===== config.mk =====
export PLATFORM = asap7
export DESIGN_NAME = add_sched
export DESIGN_NICKNAME = d
export VERILOG_FILES = /design/src/rtl/add_sched.sv
export SDC_FILE = /design/constraint.sdc
export NUM_CORES = 1
export LEC_CHECK = 0
export ABC_AREA = 0
export BUFFER_PORTS_ARGS = -buffer_cell BUFx2_ASAP7_75t_R
export CAP_MARGIN = 20
export CORE_MARGIN = 1
export CORE_UTILIZATION = 40
export CORNER = BC
export CTS_CLUSTER_SIZE = 12
export DETAILED_ROUTE_END_ITERATION = 6
export PLACE_DENSITY = 0.59
export SLEW_MARGIN = 25
export SYNTH_ARGS = -nofsm -noshare
export SYNTH_HDL_FRONTEND = slang
export SYNTH_SLANG_ARGS = --single-unit

===== constraint.sdc =====
# times in ps, capacitances in fF
create_clock -name clk -period 970 [get_ports clk]
set_clock_uncertainty 15 [all_clocks]
set_input_delay 97 -clock clk [delete_from_list [all_inputs] [get_ports clk]]
set_output_delay 97 -clock clk [all_outputs]
set_load 10 [all_outputs]

===== src/rtl/add_sched.sv =====
// Two-requester scheduler sharing one 64-bit adder for add/sub.
// Subtract negates b in a first adder pass, then adds.
module add_sched #(
  parameter bit RR = 1'b1
) (
  input  logic        clk,
  input  logic        rst,
  input  logic        req0_valid,
  output logic        req0_ready,
  input  logic [63:0] req0_a,
  input  logic [63:0] req0_b,
  input  logic        req0_sub,
  input  logic        req1_valid,
  output logic        req1_ready,
  input  logic [63:0] req1_a,
  input  logic [63:0] req1_b,
  input  logic        req1_sub,
  output logic        resp_valid,
  output logic        resp_id,
  output logic [63:0] resp_sum,
  output logic        resp_zf,
  output logic        resp_sf,
  output logic        resp_of
);

  typedef enum logic [1:0] {
    S_IDLE,
    S_NEG,
    S_ADD,
    S_DONE
  } state_t;

  state_t r_state;
  state_t w_next;

  logic [63:0] r_a;
  logic [63:0] r_b;
  logic        r_sub;
  logic        r_id;
  logic        r_b63;
  logic        r_last;
  logic [63:0] r_sum;
  logic        r_resp_id;
  logic        r_zf;
  logic        r_sf;
  logic        r_of;

  logic        w_idle;
  logic        w_g1;
  logic        w_acc;
  logic [63:0] w_op_a;
  logic [63:0] w_op_b;
  logic [63:0] w_add;
  logic        w_of;

  // With both valid in RR mode, favour the one not granted last.
  always_comb begin
    if (RR)
      w_g1 = req1_valid && (!req0_valid || !r_last);
    else
      w_g1 = req1_valid && !req0_valid;
  end

  assign w_idle     = (r_state == S_IDLE) && !rst;
  assign w_acc      = w_idle && (req0_valid || req1_valid);
  assign req0_ready = w_idle && req0_valid && !w_g1;
  assign req1_ready = w_idle && w_g1;

  // Adder operands come only from internal registers.
  always_comb begin
    w_op_a = r_a;
    w_op_b = r_b;
    unique case (1'b1)
      (r_state == S_NEG): begin
        w_op_a = ~r_b;
        w_op_b = 64'd1;
      end
      default: begin
        w_op_a = r_a;
        w_op_b = r_b;
      end
    endcase
  end

  assign w_add = w_op_a + w_op_b;

  always_comb begin
    if (r_sub)
      w_of = (r_a[63] != r_b63) && (w_add[63] != r_a[63]);
    else
      w_of = (r_a[63] == r_b63) && (w_add[63] != r_a[63]);
  end

  always_comb begin
    w_next = r_state;
    unique case (r_state)
      S_IDLE: if (w_acc) begin
        if (w_g1) w_next = req1_sub ? S_NEG : S_ADD;
        else      w_next = req0_sub ? S_NEG : S_ADD;
      end
      S_NEG:   w_next = S_ADD;
      S_ADD:   w_next = S_DONE;
      S_DONE:  w_next = S_IDLE;
      default: w_next = S_IDLE;
    endcase
  end

  always_ff @(posedge clk) begin
    if (rst) begin
      r_state   <= S_IDLE;
      r_a       <= '0;
      r_b       <= '0;
      r_sub     <= 1'b0;
      r_id      <= 1'b0;
      r_b63     <= 1'b0;
      r_last    <= 1'b1;
      r_sum     <= '0;
      r_resp_id <= 1'b0;
      r_zf      <= 1'b0;
      r_sf      <= 1'b0;
      r_of      <= 1'b0;
    end else begin
      r_state <= w_next;
      if (w_acc) begin
        r_a    <= w_g1 ? req1_a : req0_a;
        r_b    <= w_g1 ? req1_b : req0_b;
        r_sub  <= w_g1 ? req1_sub : req0_sub;
        r_b63  <= w_g1 ? req1_b[63] : req0_b[63];
        r_id   <= w_g1;
        r_last <= w_g1;
      end
      if (r_state == S_NEG)
        r_b <= w_add;
      if (r_state == S_ADD) begin
        r_sum     <= w_add;
        r_resp_id <= r_id;
        r_zf      <= (w_add == 64'd0);
        r_sf      <= w_add[63];
        r_of      <= w_of;
      end
    end
  end

  assign resp_valid = (r_state == S_DONE) && !rst;
  assign resp_id    = r_resp_id;
  assign resp_sum   = r_sum;
  assign resp_zf    = r_zf;
  assign resp_sf    = r_sf;
  assign resp_of    = r_of;

endmodule


; After elaboration in Yosys (flattened, before gate mapping)
; Index checks and enable logic that the tools add are counted.
[word_totals]
regBits = 202
out_inout_bits = 71
elab_cells = 53
[classes]
add_sub_neg = 1
bitwise = 1
eq_ne = 7
reduce_logical = 18
n_mux = 14
[ops]
columns = operator, count
row1 = two-way mux 64 bit, 6
row2 = adder 64 bit, 1
row3 = zero test 64 bit, 1
row4 = NOT 64 bit, 1
row5 = logical AND 1 bit, 9
row6 = two-way mux 2 bit, 4
row7 = one-hot mux 2 bit (4 select lines), 1
row8 = "== test 2 bit, second input constant", 2
row9 = zero test 1 bit, 4
row10 = two-way mux 1 bit, 3
row11 = "== test 2 x 1 -> 1 bit, second input constant", 1
row12 = zero test 2 bit, 1
row13 = logical OR 1 bit, 2
row14 = != test 1 bit, 2
row15 = "!= test 2 bit, second input constant", 1
row16 = nonzero test 2 bit, 1
row17 = == test 1 bit, 1

; Depth between registers and ports, before layout
; Gate-level depths: netlist of run 1.
[depth]
word_depth = 6
mapped_depth = 17
mapped_depth_nobuf = 14

; Worst setup path after synthesis of run 1
; No wires, ideal clock.
[synth_path]
path_kind = register to register
start = reg r_state[0]
end = reg r_zf, in the netlist resp_zf
t_required_ps = 939.6
arrival_time_ps = 394.7
path_buffers = 2
setup_slack_ps = 545.0
period_less_slack_ps = 425.0
setup_ps = 15.4
stages_incl_launch_ff = 16
cell_sequence = DFFHQNx1 > BUFx6f > BUFx6f > OA211x2 > AO222x2 > AO21x1 > AO21x1 > AOI211x1 > OAI21x1 > AO221x1 > XOR2x2 > AND4x1 > AND5x1 > AND5x1 > AND4x1 > AO33x2
[synth_between]
elab_chain_len = 4
elab_cells_between_ends = 6
[synth_rtl]
columns = item, line_no
row1 = "start, declared", 33  ; state_t r_state;
row2 = "start signal, assigned", 123  ; r_state <= w_next;
row3 = == test 2 x 1 -> 1 bit, 74  ; (r_state == S_NEG): begin
row4 = two-way mux 64 bit, 73  ; unique case (1'b1)
row5 = adder 64 bit, 85  ; assign w_add = w_op_a + w_op_b;
row6 = zero test 64 bit, 137  ; r_zf <= (w_add == 64'd0);
row7 = "end signal, assigned", 137
row8 = "end, declared", 44  ; logic r_zf;
; Several ways; a longest one is shown, not always the timed one.
; A chain may end at the register's enable or synchronous reset.

; Worst setup path after layout of run 1
; Ends and elaborated chain as after synthesis.

==> results of run 1 <==
[cells in the mapped netlist, drive strengths merged, types with 23 or more instances]
library cell	instances
AO22	45
XNOR2	85
OR3	134
NOR2	126
AO21	172
AOI21	30
OAI21	23
NAND2	107
OA21	156
AO221	24
AND4	25
OA211	268
XOR2	55
AO222	34
OR2	69
AND3	36
MAJ	55
BUF	219
AND2	398
INV	224
DFFHQN	201
[worst register-to-register path, stage by stage, from the launching register on]
cell      delay [ps]
DFFHQNx2          73
INVx4             61
NAND2x2           97
BUFx6f            70
OA211x2           49
AO21x1            19
AO21x1            20
AOI211x1          25
OAI21x1           19
NAND2x1           14
AND4x1            33
AND5x1            32
AND5x1            30
AND5x1            30
AND4x1            22
AO33x2            21
[layout by cell type (no fill, tap or decap), types with 7 or more instances in the layout]
master / Yosys / final
AND2x2: 396 / 395
BUFx2: 200 / 333
OA211x2: 268 / 268
INVx1: 222 / 221
DFFHQNx1: 201 / 200
AO21x1: 171 / 171
OA21x2: 156 / 156
OR3x1: 134 / 134
NOR2x1: 126 / 126
NAND2x1: 107 / 106
XNOR2x2: 85 / 85
OR2x2: 69 / 69
MAJx2: 55 / 55
XOR2x2: 54 / 54
AO22x1: 45 / 45
AND3x1: 36 / 36
AO222x2: 34 / 34
AOI21x1: 30 / 30
AND4x1: 25 / 25
OAI21x1: 23 / 23
AO221x1: 23 / 23
BUFx16f: 0 / 23
OR4x1: 16 / 16
AO32x1: 15 / 15
BUFx3: 14 / 11
AND5x1: 10 / 10
AOI211x1: 9 / 9
OA22x2: 7 / 7
[routing by layer]
layer / part of all wire (%) / vias up
M1: - / 9296
M3: 49 / 1605
M5: 3.8 / 0
M4: 9.5 / 283
M6: 0 / 0
M7: 0 / -
M2: 38 / 13500
[worst paths after layout]
path,slack [ps],cells after the start,end
max,330,15,resp_zf
min reg2reg,26,1,resp_of
min,26,1,resp_of
max reg2reg,330,15,resp_zf
[state kept, by name, summed over array words and instances (netlist names)]
| register | cells |
|---|---|
| r_sub | 1 |
| resp_id | 1 |
| resp_zf | 1 |
| r_b63 | 1 |
| r_state | 2 |
| r_a | 64 |
| resp_sum | 64 |
| r_id | 1 |
| r_b | 64 |
| resp_of | 1 |
| r_last | 1 |
[through the flow]
step / instance area (um2) / instances / total power (W) / worst slack [ps]
floorplan: 290 / 2576 / 0.00123 / 545
global placement: 307 / 2951 / 0.00134 / 343
detailed placement: 307 / 2953 / 0.00135 / 334
CTS: 314 / 2976 / 0.00167 / 339
global route: 316 / 2983 / 0.00171 / 323
finish: 316 / 2983 / 0.00167 / 330
[kinds of logic (layout without fill, tap and decap cells)]
kind of cell / count (synthesis) / after routing / share of synthesized area [%]
AOI/OAI and AO/OA: 805 / 805 / 31.7
xor gates and xnor gates: 140 / 140 / 7.74
adders and majority gates: 55 / 55 / 2.49
buffers and inverters: 443 / 602 / 9.09
DFF: 201 / 201 / 20.2
and+or+nand+nor: 932 / 932 / 28.8
[area by class of cell]
cell class	count	area, um2	area share [%]
multi-input cells	1932	205	65.1
inverters	224	9.91	3.14
well taps	248	7.23	2.29
flip-flops and latches	201	58.6	18.6
clock buffers	23	6.60	2.09
repair buffers	355	27.9	8.84
[power by group through the flow]
stage | logic [W] | clock network, W | registers [W]
final | 0.000876 | 0.000319 | 0.000472
after global placement | 0.000862 | 0 | 0.000481
after detailed placement | 0.000866 | 0 | 0.000482
after floorplan | 0.000794 | 0 | 0.000432
after CTS | 0.000869 | 0.000323 | 0.000474
after global routing | 0.000906 | 0.000332 | 0.000476
==> impl_metrics.ini, run 1 <==
[power_and_ir_drop]
p_sw_w = 0.000646
p_comb_share_pct = 52.5
p_clk_share_pct = 19.1
vdd_drop_max_mv = 2.17
power.density_nw_per_um2 = 5280
seqPwrFrac_pct = 28.3
p_int_w = 0.00102
power.leakage_nw = 230
switching_share_pct = 38.7

[synth]
ys_types = 45
syn_inst = 2576
netlist_area_um2 = 290
synth.largest_area_cell = DFFHQNx1
synth_flop_cell = DFFHQNx1
synth_area_leaders = DFFHQNx1, AND2x2, OA211x2
ys_seq_elements = 201
synth_nets = 2838
netlist.area_leader.share_pct = 20.2
synth.yosys.warnings = 1
syn_area_per_cell_um2 = 0.113
async_flop_share_pct = 0
seq_area_frac_synth_pct = 20.2

[run]
drv_cap = 0

[die]
ios = 333
rows = 99
dieArea_um2 = 837
die_x_um = 28.9
die_y_um = 28.9
initial_utilization_pct = 40.4
core_um2 = 719

[worst_setup_path]
path_common_cell = AND5x1
cp-end-kind = flip-flop
path_class = reg -> reg
crit_path_start = r_state[0]
crit_arrival_ps = 681
crit_slowest_cell = NAND2x2
startpoint_type = flip-flop
path_cells = INVx4 -> NAND2x2 -> BUFx6f -> OA211x2 -> AO21x1 -> AO21x1 -> AOI211x1 -> OAI21x1 -> NAND2x1 -> AND4x1 -> AND5x1 -> AND5x1 -> AND5x1 -> AND4x1 -> AO33x2
r2r_start = r_state[0]
critPathTopFamily = simple AND/OR/NAND/NOR gates
crit_buf_inv = 2
cp_data_required_time_ps = 1011
slowest_delay_ps = 78
crit_path_max_fanout = 60

[timing]
rsz0062_at_grt = false
setup-tns-final_ps = 0
max_freq_mhz = 1560
final.period_utilization_pct = 66.0
fin_crit_ps = 640
timing_hold_violations_final = 0
max_slew_margin_pct = 28.9
slew_violations = 0
finalSetupViolCount = 0
whs_ps = 25.7
worstMarginPinSlew_ps = 228

[layout]
diodes = 0
area.growth.synth_to_final_pct = 8.75
final_nets = 2996
fillers = 3842
drive_above_1_share_pct = 55.5
fin_util_pct = 43.9

[clocking]
hold_buffers = 0
cts-root-buf = BUFx8
cts_tree = done
clock_latency_ps = 72
cts_resized = 0
cts_buffers = 20
cts_setup_buffers = 0
cts.sinks = 201
clk_path_buf_depth = 3
htreeDepth = 1
clk_pin_slew_ps = 10

[grt]
m4_usage_pct = 2.52
grt_pass1_vias = 22300
overflow = 0
grt_util_m3_pct = 24.6
grt_start_max_net_pins = 154
use_m2_pct = 27.3
busiest_layer = M2
track_usage_pct = 11.8
grt_pass1_wl_um = 12600

[routing]
ant_nets = 0
wl_per_cell_um = 2.88
first_pass_iters = 4
drc_errors = 0
m3WireLength_um = 4190
totalWireLength_um = 8590
wl_m4_um = 818
wl_m2_um = 3260
vias = 24700
drt_iter0_drc = 665
viasPerCell = 8.29

[place]
hpwl_um = 6480
portBuffers = 332
place_congestion = 0.622

[status]
outcome = finished clean

[min_path]
hold_class = reg -> reg
worst_hold_startpoint = resp_of
Note: power is estimated with default switching activity, not from simulation.
==> run 2, diff against run 1 <==
==> constraint.sdc (replaced) <==
# times in ps, capacitances in fF
create_clock -name clk -period 600 [get_ports clk]
set_clock_uncertainty 15 [all_clocks]
set_input_delay 60 -clock clk [delete_from_list [all_inputs] [get_ports clk]]
set_output_delay 60 -clock clk [all_outputs]
set_load 10 [all_outputs]
==> run 2 against run 1 <==
- design area grew 0.43%
- non-clock buffer count is 14 higher
- worst setup slack lost 270 ps
- total power is 62% higher
- routed wire length is 0.54% higher
- via count increased by 0.73%
- hold slack lost 17 ps
- largest power group unchanged
==> impl_metrics.ini, run 2 (synthesis gave the netlist of run 1 again) <==
[layout]
area.growth.synth_to_final_pct = 9.22
final_nets = 3010
final_common_cell = AND2x2
multi_input_area_um2 = 205
diodes = 0
fillers = 3790
fin_area_um2 = 317
fin_util_pct = 44.1
final_cell_mix = AND2x2, BUFx2, OA211x2, INVx1, DFFHQNx1
ff_latch_area_um2 = 58.6
drive_above_1_share_pct = 55.8

[power_and_ir_drop]
vdd_drop_max_mv = 2.96
p_int_w = 0.00166
total_power_w = 0.00270
power.density_nw_per_um2 = 8530
seqPwrFrac_pct = 28.1
p_comb_share_pct = 52.9
power.leakage_nw = 232
switching_share_pct = 38.7
p_sw_w = 0.00105
p_clk_share_pct = 19.0

[clocking]
htreeDepth = 1
clk_pin_slew_ps = 10
cts_buffers = 20
clk_path_buf_depth = 3
cts-root-buf = BUFx8
cts_tree = done
cts_resized = 0
cts.sinks = 201
clock_latency_ps = 71

[grt]
grt_pass1_vias = 22200
grt_start_max_net_pins = 86
grt_pass1_wl_um = 12600
track_usage_pct = 11.9
overflow = 0

[die]
core_um2 = 719
die_x_um = 28.9
rows = 99
dieArea_um2 = 837
ios = 333
initial_utilization_pct = 40.4
die_y_um = 28.9

[routing]
first_pass_iters = 6
wl_per_cell_um = 2.88
totalWireLength_um = 8640
viasPerCell = 8.31
drt_iter0_drc = 687
ant_nets = 0
vias = 24900
drc_errors = 0

[place]
place_congestion = 0.635
portBuffers = 332
dp_slack_ps = 66.4
hpwl_um = 6630
place_area_um2 = 308

[min_path]
worst_hold_startpoint = req0_a[62]
hold-path-cell-count = 3
holdPathEnd = r_a[62]
hold_class = in -> reg

[worst_setup_path]
regToRegEndpoint = resp_zf
cp-end-kind = flip-flop
r2r_slack_ps = 56
path_common_cell = AND5x1
r2r_start = r_state[0]
crit_buf_inv = 3
startpoint_type = flip-flop
crit_path_max_fanout = 43
rr_worst_depth = 16
critPathTopFamily = simple AND/OR/NAND/NOR gates
path_class = reg -> reg
cp_data_required_time_ps = 644
crit_slowest_cell = DFFHQNx2
path_cells = BUFx3 -> BUFx16f -> BUFx16f -> OA211x2 -> AO222x2 -> OA21x2 -> AND2x2 -> AOI211x1 -> OAI21x1 -> NAND2x1 -> AND4x1 -> AND5x1 -> AND5x1 -> AND5x1 -> AND4x1 -> AO33x2
slowest_delay_ps = 46
crit_arrival_ps = 588

[timing]
final.period_utilization_pct = 90.7
worstMarginPinSlew_ps = 231
max_slew_margin_pct = 27.8
fin_crit_ps = 544
timing_hold_violations_final = 0
max_freq_mhz = 1840
setup-tns-final_ps = 0
slew_violations = 0
rsz0062_at_grt = false
finalSetupViolCount = 0
fin_ws_ps = 56.1

[status]
outcome = finished clean

[run]
drv_cap = 0
## run 2: per-layer routing
| layer | global-route usage, % | wire length (um) | share of wire [%] |
|---|---|---|---|
| M3 | 24.6 | 4220 | 49 |
| M6 | 0 | 1 | 0.012 |
| M2 | 27.7 | 3210 | 37 |
| M5 | 2.45 | 316 | 3.7 |
| M4 | 2.59 | 891 | 10 |
| M7 | 0 | 0 | 0 |
## run 2: how the worst max path moves through the flow
stage | startpoint | endpoint | slack [ps] | cells past startpoint
floorplan | r_state[0] | resp_zf | 175 | 15
global placement | r_state[0] | resp_zf | 94 | 14
detailed placement | r_state[1] | resp_zf | 66 | 15
CTS | r_state[1] | resp_zf | 67 | 15
global route | r_state[0] | resp_zf | 55 | 16
finish | r_state[0] | resp_zf | 56 | 16
## run 2: repair_timing
item / CTS / global route
hold endpoints to repair: 4 / 0
hold buffers: 1 / 0
setup buffers: 0 / 0
## run 2: tightest hold or removal path, cell delays in order
cell and delay, ps:
BUFx2 10, AO21x1 14, OA211x2 21
## run 2: power by group through the flow
stage               clock network, W  logic, W  registers (W)
detailed placement                 0   0.00141       0.000771
finish                      0.000513   0.00143       0.000760
global placement                   0   0.00141       0.000770
floorplan                          0   0.00128       0.000698
CTS                         0.000520   0.00142       0.000758
global route                0.000537   0.00148       0.000766
## run 2: final cells by class
class                   count  area share, %
clock buffers              23           2.08
inverters                 224           3.13
multi-input cells        1932           64.8
flip-flops and latches    201           18.5
well taps                 248           2.28
repair buffers            369           9.23
## run 2: stage by stage
stage	hold WS (ps)	cells
2_1_floorplan	24.0	2576
3_3_place_gp	25.8	2966
3_5_place_dp	26.5	2966
4_1_cts	1.58	2990
5_1_grt	4.51	2997
6_report	8.82	2997
==> run 3, diff against run 2 <==
--- a/config.mk
+++ b/config.mk
@@ -6,14 +6,14 @@
 export NUM_CORES = 1
 export LEC_CHECK = 0
 export ABC_AREA = 0
-export BUFFER_PORTS_ARGS = -buffer_cell BUFx2_ASAP7_75t_R
 export CAP_MARGIN = 20
 export CORE_MARGIN = 1
 export CORE_UTILIZATION = 40
 export CORNER = BC
 export CTS_CLUSTER_SIZE = 12
 export DETAILED_ROUTE_END_ITERATION = 6
-export PLACE_DENSITY = 0.59
+export DONT_BUFFER_PORTS = 1
+export PLACE_DENSITY = 0.55
 export SLEW_MARGIN = 25
 export SYNTH_ARGS = -nofsm -noshare
 export SYNTH_HDL_FRONTEND = slang
==> constraint.sdc (replaced) <==
# times in ps, capacitances in fF
create_clock -name clk -period 590 [get_ports clk]
set_clock_uncertainty 15 [all_clocks]
set_input_delay 59 -clock clk [delete_from_list [all_inputs] [get_ports clk]]
set_output_delay 59 -clock clk [all_outputs]
set_load 10 [all_outputs]
==> run 3 against run 2 <==
- via count down 5.8%
- non-clock buffer count fell by 321
- design area is 7.4% lower
==> impl_metrics.ini, run 3 (synthesis gave the netlist of run 1 again) <==
[status]
outcome = finished clean

[clocking]
clk_path_buf_depth = 3
cts_buffers = 20
cts_resized = 0
clock_latency_ps = 72
cts_setup_buffers = 0
clk_pin_slew_ps = 10
cts-root-buf = BUFx8
htreeDepth = 1
cts.sinks = 201
cts_tree = done
hold_buffers = 16

[die]
initial_utilization_pct = 40.4
dieArea_um2 = 837
die_x_um = 28.9
die_y_um = 28.9
rows = 99
core_um2 = 719
ios = 333

[place]
portBuffers = 0
hpwl_um = 6450
place_congestion = 0.607

[layout]
area.growth.synth_to_final_pct = 1.11
final_cell_mix = AND2x2, OA211x2, INVx1, DFFHQNx1, AO21x1
diodes = 0
final_nets = 2689
drive_above_1_share_pct = 49.9
final_common_cell = AND2x2

[routing]
drc_errors = 0
drt_iter0_drc = 666
first_pass_iters = 4
wl_per_cell_um = 3.18
ant_nets = 0
vias = 23500
viasPerCell = 8.76
totalWireLength_um = 8520

[grt]
track_usage_pct = 11.7
overflow = 0
grt_pass1_vias = 20900
grt_start_max_net_pins = 132
grt_pass1_wl_um = 12400

[min_path]
hold_class = in -> reg

[power_and_ir_drop]
power.leakage_nw = 216
vdd_drop_max_mv = 3.57
power.density_nw_per_um2 = 9130

[worst_setup_path]
crit_path_max_fanout = 81
startpoint_type = flip-flop
crit_arrival_ps = 554
cp-end-kind = flip-flop
path_class = reg -> reg
cp_data_required_time_ps = 633

[timing]
whs_ps = 5.16
timing_hold_violations_final = 0
worstMarginPinSlew_ps = 172
slew_violations = 0
final.period_utilization_pct = 86.5
rsz0062_at_grt = false
max_slew_margin_pct = 46.3
finalSetupViolCount = 0
setup-tns-final_ps = 0
max_freq_mhz = 1960
fin_crit_ps = 511

[run]
drv_cap = 0
==> run 3: cell types whose count changed in the layout (fill, tap and decap cells not counted) <==
| cell | previous run | this run |
|---|---|---|
| BUFx12 | 2 | 1 |
| BUFx16f | 24 | 23 |
| BUFx2 | 334 | 17 |
| BUFx3 | 24 | 17 |
| BUFx6f | 5 | 10 |
==> run 3: where the power goes <==
group          leakage (nW)  switching [W]  internal [W]
sequential             32.6       0.000123      0.000650
clock                  6.60       0.000212      0.000314
combinational           177       0.000715      0.000666
total                   216        0.00105       0.00163
==> run 3: cell type report <==
class	count	area (um2)
Tap cell	248	7.23
Multi-Input combinational cell	1932	205
Clock buffer	23	6.60
Inverter	224	9.91
Sequential cell	201	58.6
Timing Repair Buffer	48	5.72
Fill cell	3694	425
==> run 3: worst paths after layout <==
path | start | end | slack (ps) | cells past startpoint
max | r_state[1] | resp_zf | 79 | 15
min | req0_b[4] | r_b[4] | 5 | 4
max reg2reg | r_state[1] | resp_zf | 79 | 15
min reg2reg | r_b63 | r_b63 | 28 | 1
==> run 3: worst max-delay path: stages, from the launching register on <==
cell      delay, ps
DFFHQNx1         40
BUFx6f           22
INVx4            47
OA211x2          43
AO222x2          27
AND2x2           21
AND4x1           32
AND2x2           19
AOI221x1         17
NAND3x1          22
AND4x1           23
AND5x1           30
AND5x1           30
AND5x1           30
AND4x1           22
AO33x2           21
==> run 3: layer usage <==
metal | GRT usage, % | routed length, um
M2 | 27.1 | 3200
M5 | 2.35 | 319
M6 | 0 | 1
M7 | 0 | 0
M4 | 3.10 | 872
M3 | 24.3 | 4120
==> run 3: through the flow <==
step                      area (um2)  power [W]  utilization (%)  setup slack, ps  std cells
after global placement           284    0.00215             39.5             91.6       2632
final                            293    0.00268             40.8             79.5       2676
after CTS                        292    0.00268             40.6             86.8       2671
after floorplan                  290    0.00202                -              165       2576
after detailed placement         284    0.00215             39.5             86.0       2632
after global routing             293    0.00276             40.8             72.3       2676
